==> src/rtl/toa_pkg.sv <==
// ============================================================================
// toa_pkg : shared constants for the time-of-arrival encoder
// Rev 1.0
// ============================================================================
`default_nettype none

package toa_pkg;
  localparam int TAPS      = 63;
  localparam int FINE_BINS = 124;
  localparam int FINE_W    = 7;
  localparam int COARSE_W  = 3;
  localparam int IDX_W     = 6;
endpackage

`default_nettype wire

==> src/rtl/toa_edge_finder.sv <==
// ============================================================================
// toa_edge_finder : locates the lowest equal-neighbour pair in a delay-line
// snapshot and counts all such pairs.  Purely combinational.
// Rev 1.0
// ============================================================================
`default_nettype none

module toa_edge_finder
  import toa_pkg::*;
(
  input  logic [TAPS-1:0]  A_i,
  output logic [IDX_W-1:0] p_o,
  output logic             pol_o,
  output logic [IDX_W-1:0] cnt_o,
  output logic             found_o
);

  // Scan downward so the last hit written is the lowest index.
  always_comb begin
    p_o     = '0;
    found_o = 1'b0;
    cnt_o   = '0;
    for (int i = TAPS - 2; i >= 0; i--) begin
      if (A_i[i] == A_i[i+1]) begin
        p_o     = IDX_W'(i);
        found_o = 1'b1;
        cnt_o   = cnt_o + 6'd1;
      end
    end
    pol_o = A_i[p_o];
  end

endmodule

`default_nettype wire

==> src/rtl/toa_encoder.sv <==
// ============================================================================
// toa_encoder : ring delay-line snapshot -> calibrated fine phase plus coarse
// phase, with bubble/counter consistency flag.  One-cycle registered latency.
// Rev 1.0
// ============================================================================
`default_nettype none

module toa_encoder
  import toa_pkg::*;
#(
  parameter int TAPS_P      = TAPS,
  parameter int FINE_BINS_P = FINE_BINS
) (
  input  logic                clk,
  input  logic                rstn,
  input  logic [TAPS_P-1:0]   A,
  input  logic [2:0]          level,
  input  logic [COARSE_W-1:0] counterA,
  input  logic [COARSE_W-1:0] counterB,
  input  logic [FINE_W-1:0]   offset,
  input  logic                selRawCode,
  output logic [COARSE_W-1:0] outputCoarsePhase,
  output logic [FINE_W-1:0]   outputFinePhase,
  output logic                errorFlag
);

  logic [IDX_W-1:0]    p;
  logic                pol;
  logic [IDX_W-1:0]    cnt;
  logic                found;

  logic [FINE_W-1:0]   raw;
  logic [COARSE_W-1:0] sel;
  logic                off_bad;
  logic [FINE_W-1:0]   off_eff;
  logic [FINE_W:0]     diff;
  logic                borrow;
  logic [2:0]          lvl_eff;
  logic [COARSE_W-1:0] cnt_skew;

  logic [COARSE_W-1:0] coarse_d, coarse_q;
  logic [FINE_W-1:0]   fine_d,   fine_q;
  logic                err_d,    err_q;

  toa_edge_finder u_edge (
    .A_i     (A),
    .p_o     (p),
    .pol_o   (pol),
    .cnt_o   (cnt),
    .found_o (found)
  );

  always_comb begin
    // 2*p + A[p] is just p with the polarity appended as LSB.
    raw      = found ? {p, pol} : '0;
    sel      = (raw < FINE_W'(TAPS_P - 1)) ? counterA : counterB;
    off_bad  = (offset >= FINE_W'(FINE_BINS_P));
    off_eff  = off_bad ? '0 : offset;
    diff     = {1'b0, raw} - {1'b0, off_eff};
    borrow   = diff[FINE_W];
    lvl_eff  = (level == 3'd0) ? 3'd1 : level;
    cnt_skew = counterA - counterB;

    if (selRawCode) begin
      fine_d   = raw;
      coarse_d = sel;
    end else if (borrow) begin
      // Wrapped into the previous coarse period.
      fine_d   = diff[FINE_W-1:0] + FINE_W'(FINE_BINS_P);
      coarse_d = sel - 3'd1;
    end else begin
      fine_d   = diff[FINE_W-1:0];
      coarse_d = sel;
    end

    err_d = !found
         || (cnt > {3'b000, lvl_eff})
         || (cnt_skew > 3'd1)
         || off_bad;
  end

  always_ff @(posedge clk) begin
    if (!rstn) begin
      coarse_q <= '0;
      fine_q   <= '0;
      err_q    <= 1'b0;
    end else begin
      coarse_q <= coarse_d;
      fine_q   <= fine_d;
      err_q    <= err_d;
    end
  end

  assign outputCoarsePhase = coarse_q;
  assign outputFinePhase   = fine_q;
  assign errorFlag         = err_q;

endmodule

`default_nettype wire

==> config.mk <==
export PLATFORM = asap7
export DESIGN_NAME = toa_encoder
export DESIGN_NICKNAME = d
export VERILOG_FILES = /design/src/rtl/toa_pkg.sv /design/src/rtl/toa_edge_finder.sv /design/src/rtl/toa_encoder.sv
export SDC_FILE = /design/constraint.sdc
export NUM_CORES = 1
export LEC_CHECK = 0
export BUFFER_PORTS_ARGS = -buffer_cell BUFx3_ASAP7_75t_R
export CORE_UTILIZATION = 35
export CORNER = TC
export CTS_CLUSTER_SIZE = 25
export DETAILED_ROUTE_END_ITERATION = 7
export PLACE_DENSITY_LB_ADDON = 0.25
export SYNTH_ARGS = -nofsm -noshare
export SYNTH_HDL_FRONTEND = slang
export SYNTH_SLANG_ARGS = --single-unit
==> constraint.sdc <==
# times in ps, capacitances in fF
create_clock -name clk -period 2270 [get_ports clk]
set_input_delay 454 -clock clk [delete_from_list [all_inputs] [get_ports clk]]
set_output_delay 454 -clock clk [all_outputs]
set_load 0.5 [all_outputs]
==> results by group, run 1 <==
Min path
  • Hold_sp: rstn
  • Tightest Hold Check Type: input pin to register
  • WHS Endpoint: outputCoarsePhase[2]
  • Min-Delay Path Depth: 2

Cells and area
  • Storage element area: 3.21 µm²
  • Fin nets: 1568
  • Share of cells above drive strength 1: 0.369
  • Multi-input logic area: 131 µm²
  • Synth-to-Final Area Change: 5.95%
  • # diodes: 0
  • Fill cell count: 2164
  • Final instance area: 157 µm²

Yosys
  • Register area share after synthesis: 0.0216
  • Top cells by area, synth: NAND2x1 7.6%, XNOR2x2 7.6%, XOR2x2 7.6%, OR3x1 7.1%, AND3x1 5.8%
  • FF+latch count, synth: 11
  • Main combinational cell family by area after synthesis: simple AND/OR/NAND/NOR gates
  • Simple-Gate Fraction of Synth Area: 0.397
  • Synth warnings: 1
  • Post-synth top area share: 0.0762
  • Post-synth net total: 1531
  • Yosys top cell by area: NAND2x1
  • Most common cell in the netlist: INVx1
  • Ys async rst share: 0
  • Post-Syn Area per Cell: 0.103 µm²
  • Adder-Cell Fraction of Synth Area: 0.0300
  • Compound-Gate Fraction of Synth Area: 0.295
  • Post-Synthesis Cells: 1433
  • Synth cell count leaders: 141 x INVx1, 129 x NAND2x1, 120 x OR3x1, 99 x AND3x1, 91 x AO21x1
  • Post-Syn Area: 148 µm²
  • Xor-xnor portion of the synthesized cell area: 0.161
  • Top_reg_cell synth: DFFHQNx1
  • Synth unique cells: 47

GRT
  • Busiest grt layer: M2
  • Vias in the first global route: 11200
  • Tot GR Track Use: 0.0745
  • First-pass GRT wire length: 5240 µm
  • GR Util M2: 0.189
  • Grt total ovfl: 0
  • M4 Track Usage GR: 0.00557
  • Largest net degree at the start of global routing: 57
  • M3 global-route usage: 0.152

Drt
  • Wire length on M3: 1590 µm
  • DRC: 0
  • 1st-iter DRT viols: 378
  • Routed length on M2: 1380 µm
  • Vias/cell: 7.63
  • Total Wirelength: 3260 µm
  • M4 wire length: 196 µm
  • Drt first pass iters: 4
  • DR vias: 12400
  • Final ANT Viol Nets: 0
  • WL per Instance: 2.01 µm

Clock tree
  • Clk buf depth: 2
  • Root buf cell: BUFx4
  • Clock slew at reported path FFs: 17 ps
  • CTS Buf Count: 3
  • # clock sinks: 11
  • H-tree Lvls: 1
  • Post-CTS Hold Fix Bufs: 0
  • CTS tree: done

Floorplan
  • Initial Util: 0.357
  • DIE HEIGHT: 22.6 µm
  • Die Footprint: 510 µm²
  • Core Region: 416 µm²
  • Chip width: 22.6 µm
  • Io pins: 93
  • Rows: 75

STA
  • Max Freq: 453 MHz
  • Fin crit period: 2210 ps
  • Tcrit/Tclk final: 0.973
  • Final Hold Fails: 0
  • Slew Limit Fails: 0
  • Setup violations, final: 0
  • Worst rel slew slack: 0.394
  • Worst Tran Pin Value: 194 ps
  • Worst hold slack: 433 ps
  • Setup tns final: 0 ps

Placement
  • Port bufs: 92
  • Placed cell area: 155 µm²
  • Post-detail-place hpwl: 2690 µm
  • RePlAce Congestion: 0.571

Worst setup path
  • CP max stage delay: 61 ps
  • Crit path arrival time: 2255 ps
  • Slowest-stage cell, CP: FAx1
  • Worst-path fanout max: 10
  • CP startpoint kind: input pin
  • Critical path type: input pin to register
  • Crit end category: register
  • CP Data Required Time: 2315 ps

Run status
  • Status: complete, no violations

Flow run
  • Max-cap violations: 0
[metrics by stage]
step	utilization	std cells	worst slack, ps
final	0.378	1619	60.5
after global routing	0.378	1619	-4.89
after CTS	0.375	1612	46.8
after detailed placement	0.374	1608	-0.619
after global placement	0.374	1608	14.4
after floorplan	-	1433	-65.0
[cells by family (layout without fill, tap and decap cells)]
logic type      count (synthesis)  in the layout
flops                          11             11
buf+inv                       238            274
xor+xnor                      148            148
simple gates                  643            643
fa+ha+maj                      25             25
compound gates                368            368
[state kept, by name, indices dropped and copies added (netlist names)]
register and cells:
errorFlag 1, outputFinePhase 7, outputCoarsePhase 3
[critical path, delay by kind of cell]
family | cells | cell delay, ps
xor gates and xnor gates | 16 | 584
buffers and inverters | 6 | 132
AOI/OAI and AO/OA | 10 | 285
and+or+nand+nor | 12 | 370
adders and majority gates | 8 | 422
[worst max-delay path by stage]
stage / start / end / slack (ps)
2_1_floorplan: A[62] / errorFlag / -65
3_3_place_gp: A[60] / errorFlag / 14
3_5_place_dp: A[60] / errorFlag / -0.6
4_1_cts: A[60] / errorFlag / 47
5_1_grt: A[61] / errorFlag / -5
6_report: A[61] / errorFlag / 60
[metal layers]
metal,vias to the layer above,share of wire
M2,6711,0.42
M1,5099,-
M3,487,0.49
M6,0,0
M7,-,0
M4,55,0.060
M5,0,0.027
[layout make-up]
cell class / instances / share of cell area
inverter: 142 / 0.0399
sequential: 11 / 0.0204
multi-input combinational: 1184 / 0.834
tap: 150 / 0.0279
clock buffer: 4 / 0.00241
timing repair buffer: 128 / 0.0753
[placed cells by master (no fill, tap or decap), drive strengths merged, types with 4 or more instances in the layout]
master,n
OR2,35
XOR2,72
XNOR2,76
AO21,92
AND3,99
MAJ,9
AND5,8
AO32,10
NOR2,62
INV,142
DFFHQN,11
AOI21,24
FA,16
OAI21,39
NAND2,129
OR5,6
OA31,4
NAND3,6
OR4,58
AO221,7
AND4,44
OA21,72
AOI22,12
OA211,55
AND2,73
AO22,6
AOI211,29
OR3,120
BUF,132
AO211,9
[repair_timing]
item / CTS / global route
setup endpoints to repair: 0 / 1
setup buffers: 0 / 6
resized for setup: 0 / 14
Power of run 1 is not shown: default switching activity piles up to over one toggle a cycle in this logic, so the estimate is an artifact.
==> run 2, diff against run 1 <==
--- a/config.mk
+++ b/config.mk
@@ -5,11 +5,11 @@
 export SDC_FILE = /design/constraint.sdc
 export NUM_CORES = 1
 export LEC_CHECK = 0
-export BUFFER_PORTS_ARGS = -buffer_cell BUFx3_ASAP7_75t_R
 export CORE_UTILIZATION = 35
 export CORNER = TC
 export CTS_CLUSTER_SIZE = 25
 export DETAILED_ROUTE_END_ITERATION = 7
+export DONT_BUFFER_PORTS = 1
 export PLACE_DENSITY_LB_ADDON = 0.25
 export SYNTH_ARGS = -nofsm -noshare
 export SYNTH_HDL_FRONTEND = slang
==> run 2 against run 1 <==
Worst hold slack got worse by 29 ps. Via count is 3.3% lower. Non-clock buffer count fell by 105. Global-route usage about the same. Final area is 6.2% lower. Clock-buffer cell count unchanged. Flip-flop and latch count did not move. Utilization is 2.3 points lower. Sequential share of layout area increased by 0.13 points. Setup slack gained 4.1 ps. Routed wire length up 0.46%.
==> results by group, run 2 (same netlist as run 1, synthesis figures left out) <==
Cells and area
  • Share of cells above drive strength 1: 0.319 (was 0.369)
  • Fin nets: 1463 (was 1568)
  • # diodes: 0 (unchanged)
  • Commonest non-fill, non-tap cell in the layout: INVx1 (unchanged)
  • Most frequent cells in the layout: 141 x INVx1, 129 x NAND2x1, 120 x OR3x1 (was 139 x INVx1, 129 x NAND2x1, 120 x OR3x1, 120 x BUFx3, 99 x AND3x1)
  • Max reg flops: 7 (unchanged)
  • Synth-to-Final Area Change: -0.610% (was 5.95%)
  • Final Non-Filler Cells: 1514 (was 1619)

Floorplan
  • Chip width: 22.6 µm (unchanged)
  • DIE HEIGHT: 22.6 µm (unchanged)
  • Io pins: 93 (unchanged)
  • Rows: 75 (unchanged)
  • Initial Util: 0.357 (unchanged)
  • Core Region: 416 µm² (unchanged)
  • Die Footprint: 510 µm² (unchanged)

Drt
  • M4 wire length: 244 µm (was 196 µm)
  • Total Wirelength: 3280 µm (was 3260 µm)
  • WL per Instance: 2.16 µm (was 2.01 µm)
  • DRC: 0 (unchanged)
  • Drt first pass iters: 4 (unchanged)
  • Routed length on M2: 1360 µm (was 1380 µm)
  • 1st-iter DRT viols: 248 (was 378)
  • Final ANT Viol Nets: 0 (unchanged)
  • Wire length on M3: 1570 µm (was 1590 µm)
  • DR vias: 11900 (was 12400)
  • Uppermost routed layer: M5 (unchanged)
  • Vias/cell: 7.89 (was 7.63)

Min path
  • Tightest Hold Check Type: input pin to register (unchanged)

STA
  • Final Hold Fails: 0 (unchanged)
  • Max Freq: 453 MHz (about the same)
  • Slew Limit Fails: 0 (unchanged)
  • Setup violations, final: 0 (unchanged)
  • Worst rel slew slack: 0.471 (was 0.394)
  • Setup tns final: 0 ps (unchanged)
  • Fin crit period: 2205 ps (was 2210 ps)
  • Tcrit/Tclk final: 0.972 (was 0.973)
  • Worst Tran Pin Value: 169 ps (was 194 ps)

Placement
  • Post-detail-place hpwl: 2670 µm (was 2690 µm)
  • Post-placement cell count: 1499 (was 1608)
  • Port bufs: 0 (was 92)
  • RePlAce Congestion: 0.573 (was 0.571)

Worst setup path
  • CP max stage delay: 58 ps (was 61 ps)
  • CP dominant cell by count: FAx1
  • CP startpoint kind: input pin (unchanged)
  • Crit end category: register (unchanged)
  • Crit path arrival time: 2252 ps (was 2255 ps)
  • CP Data Required Time: 2317 ps (was 2315 ps)
  • Worst-path fanout max: 12 (was 10)
  • Slowest-stage cell, CP: FAx1 (unchanged)
  • CP top delay family: XOR/XNOR gates (unchanged)
  • Critical path type: input pin to register (unchanged)
  • Worst Path Buf+Inv: 9 (was 6)

Clock tree
  • CTS tree: done (unchanged)
  • H-tree Lvls: 1 (unchanged)
  • # clock sinks: 11 (unchanged)
  • Post-CTS Hold Fix Bufs: 0 (unchanged)
  • Clock slew at reported path FFs: 18 ps (was 17 ps)
  • Clk buf depth: 2 (unchanged)
  • Root buf cell: BUFx4 (unchanged)
  • CTS Buf Count: 3 (unchanged)

GRT
  • Grt total ovfl: 0 (unchanged)
  • Largest net degree at the start of global routing: 97 (was 57)
  • Vias in the first global route: 10700 (was 11200)
  • First-pass GRT wire length: 5200 µm (was 5240 µm)
  • Tot GR Track Use: 0.0746 (was 0.0745)

Flow run
  • Max-cap violations: 0 (unchanged)

Run status
  • Status: complete, no violations (unchanged)
run 2: cell count changes in the layout (fill, tap and decap cells not counted), sizes merged:
cell / previous run / this run
BUF: 132 / 27
run 2: worst paths after layout:
path | startpoint | end | slack (ps) | cells past startpoint
hold / removal | rstn | outputCoarsePhase[2] | 405 | 1
setup / recovery | A[61] | errorFlag | 65 | 55
run 2: repair_timing:
action / CTS / global route
setup endpoints to repair: 0 / 1
resized for setup: 0 / 1
setup buffers: 0 / 11
run 2: per-layer routing:
metal  global-route usage  vias up
M1                      -     4889
M2                  0.181     6517
M3                  0.151      479
M4                 0.0152       58
M5                 0.0126        0
M6                      0        0
M7                      0        -
run 2: through the flow:
stage                     utilization  instance area [µm²]  hold slack [ps]  setup slack (ps)
after floorplan                     -                  150              478             -65.0
after global placement          0.351                  146              458              18.2
after detailed placement        0.351                  146              458             -3.67
after CTS                       0.352                  146              403              46.5
after global routing            0.354                  147              404             -2.63
final                           0.354                  147              405              64.6
run 2: layout make-up:
cell class | instances | area [µm²]
Clock buffer | 4 | 0.379
Fill cell | 2118 | 268
Inverter | 142 | 6.24
Multi-Input combinational cell | 1184 | 131
Sequential cell | 11 | 3.21
Tap cell | 150 | 4.37
Timing Repair Buffer | 23 | 2.13
Power of run 2 is left out for the same reason.
==> run 3, diff against run 2 <==
--- a/config.mk
+++ b/config.mk
@@ -7,6 +7,7 @@
 export LEC_CHECK = 0
 export CORE_UTILIZATION = 35
 export CORNER = TC
+export CTS_BUF_LIST = BUFx8_ASAP7_75t_R
 export CTS_CLUSTER_SIZE = 25
 export DETAILED_ROUTE_END_ITERATION = 7
 export DONT_BUFFER_PORTS = 1
==> run 3 against run 2 <==
Setup slack got worse by 1.2 ps. Fmax barely moved. Critical path depth unchanged. Largest cell class unchanged. Die area stayed put. Sequential share of layout area hardly changed. Final cell count increased by 0.13%.
==> results by group, run 3 (same netlist as run 1, synthesis figures left out) <==
Cells and area
  • Most frequent cells in the layout: 141 x INVx1, 128 x NAND2x1, 120 x OR3x1 (was 141 x INVx1, 129 x NAND2x1, 120 x OR3x1)
  • Max reg flops: 7 (unchanged)
  • Fill cell count: 2126 (was 2118)
  • Synth-to-Final Area Change: -0.177% (was -0.610%)
  • Final Non-Filler Cells: 1516 (was 1514)
  • Share of cells above drive strength 1: 0.321 (was 0.319)
  • Commonest non-fill, non-tap cell in the layout: INVx1 (unchanged)
  • Fin nets: 1465 (was 1463)
  • # diodes: 0 (unchanged)

Min path
  • Min-Delay Path Depth: 1 (unchanged)
  • Tightest Hold Check Type: input pin to register (unchanged)
  • Hold_sp: rstn (unchanged)

Floorplan
  • Io pins: 93 (unchanged)
  • Die Footprint: 510 µm² (unchanged)
  • Rows: 75 (unchanged)
  • Initial Util: 0.357 (unchanged)
  • Chip width: 22.6 µm (unchanged)
  • Core Region: 416 µm² (unchanged)
  • DIE HEIGHT: 22.6 µm (unchanged)

STA
  • Fin crit period: 2207 ps (was 2205 ps)
  • Max Freq: 453 MHz (about the same)
  • Tcrit/Tclk final: 0.972 (about the same)
  • Final Hold Fails: 0 (unchanged)
  • Setup tns final: 0 ps (unchanged)
  • Worst hold slack: 412 ps (was 405 ps)
  • Setup violations, final: 0 (unchanged)
  • Worst rel slew slack: 0.473 (was 0.471)
  • Worst Tran Pin Value: 169 ps (about the same)
  • Slew Limit Fails: 0 (unchanged)
  • Final WS setup: 63.4 ps (was 64.6 ps)

Placement
  • Post-detail-place hpwl: 2670 µm (unchanged)
  • Post-placement cell count: 1499 (unchanged)
  • RePlAce Congestion: 0.573 (unchanged)
  • Worst slack at placement: -3.67 ps (unchanged)
  • Port bufs: 0 (unchanged)

Drt
  • Uppermost routed layer: M5 (unchanged)
  • Drt first pass iters: 4 (unchanged)
  • Total Wirelength: 3290 µm (was 3280 µm)
  • Routed length on M2: 1360 µm (about the same)
  • WL per Instance: 2.17 µm (was 2.16 µm)
  • DR vias: 12000 (was 11900)
  • Wire length on M3: 1580 µm (was 1570 µm)
  • 1st-iter DRT viols: 261 (was 248)
  • Final ANT Viol Nets: 0 (unchanged)
  • DRC: 0 (unchanged)
  • M4 wire length: 247 µm (was 244 µm)
  • Vias/cell: 7.90 (was 7.89)

Worst setup path
  • CP startpoint kind: input pin (unchanged)
  • Worst-path fanout max: 12 (unchanged)
  • Worst Path Buf+Inv: 9 (unchanged)
  • CP dominant cell by count: FAx1 (unchanged)
  • Crit. Startpoint: A[61] (unchanged)
  • Crit end category: register (unchanged)
  • Slowest-stage cell, CP: FAx1 (unchanged)
  • CP top delay family: XOR/XNOR gates (unchanged)
  • Crit path arrival time: 2247 ps (was 2252 ps)
  • Critical path type: input pin to register (unchanged)
  • CP max stage delay: 58 ps (about the same)
  • CP Data Required Time: 2310 ps (was 2317 ps)
  • CP Depth: 55 (unchanged)

GRT
  • Tot GR Track Use: 0.0746 (about the same)
  • Vias in the first global route: 10700 (about the same)
  • Grt total ovfl: 0 (unchanged)
  • Largest net degree at the start of global routing: 97 (unchanged)
  • First-pass GRT wire length: 5200 µm (about the same)

Clock tree
  • H-tree Lvls: 1 (unchanged)
  • CTS tree: done (unchanged)
  • Post-CTS Hold Fix Bufs: 0 (unchanged)
  • Clk buf depth: 2 (unchanged)
  • # clock sinks: 11 (unchanged)
  • Clock slew at reported path FFs: 12 ps (was 18 ps)
  • Root buf cell: BUFx8 (was BUFx4)
  • CTS Buf Count: 3 (unchanged)

Run status
  • Status: complete, no violations (unchanged)

Flow run
  • Max-cap violations: 0 (unchanged)
## run 3: changes by cell type in the layout (fill, tap and decap cells not counted), sizes merged
cell / previous run / this run
INV: 142 / 143
BUF: 27 / 28
## run 3: path summary, 6_finish.rpt
kind	to	slack, ps
setup / recovery	errorFlag	63
hold / removal	outputFinePhase[6]	412
## run 3: timing repair
| item | in CTS | in global routing |
|---|---|---|
| setup endpoints to repair | 0 | 1 |
| setup buffers | 0 | 13 |
| gates resized for setup | 0 | 5 |
## run 3: final cells by class
cell class              instances  area, µm²  area share
clock buffers                   3      0.525     0.00355
inverters                     142       6.25      0.0423
clock inverters                 1     0.0437    0.000296
well taps                     150       4.37      0.0296
flip-flops and latches         11       3.21      0.0217
repair buffers                 25       2.33      0.0158
multi-input cells            1184        131       0.887
## run 3: routing by layer
layer  global-route usage  up-vias
M1                      -     4893
M2                  0.181     6529
M3                  0.151      495
M4                 0.0155       58
M5                 0.0124        0
M6                      0        0
M7                      0        -
## run 3: stage by stage
step,cell area [µm²],utilization
5_1_grt,148,0.356
3_3_place_gp,146,0.351
4_1_cts,146,0.353
2_1_floorplan,150,-
3_5_place_dp,146,0.351
6_report,148,0.356
Power of run 3 is left out for the same reason.
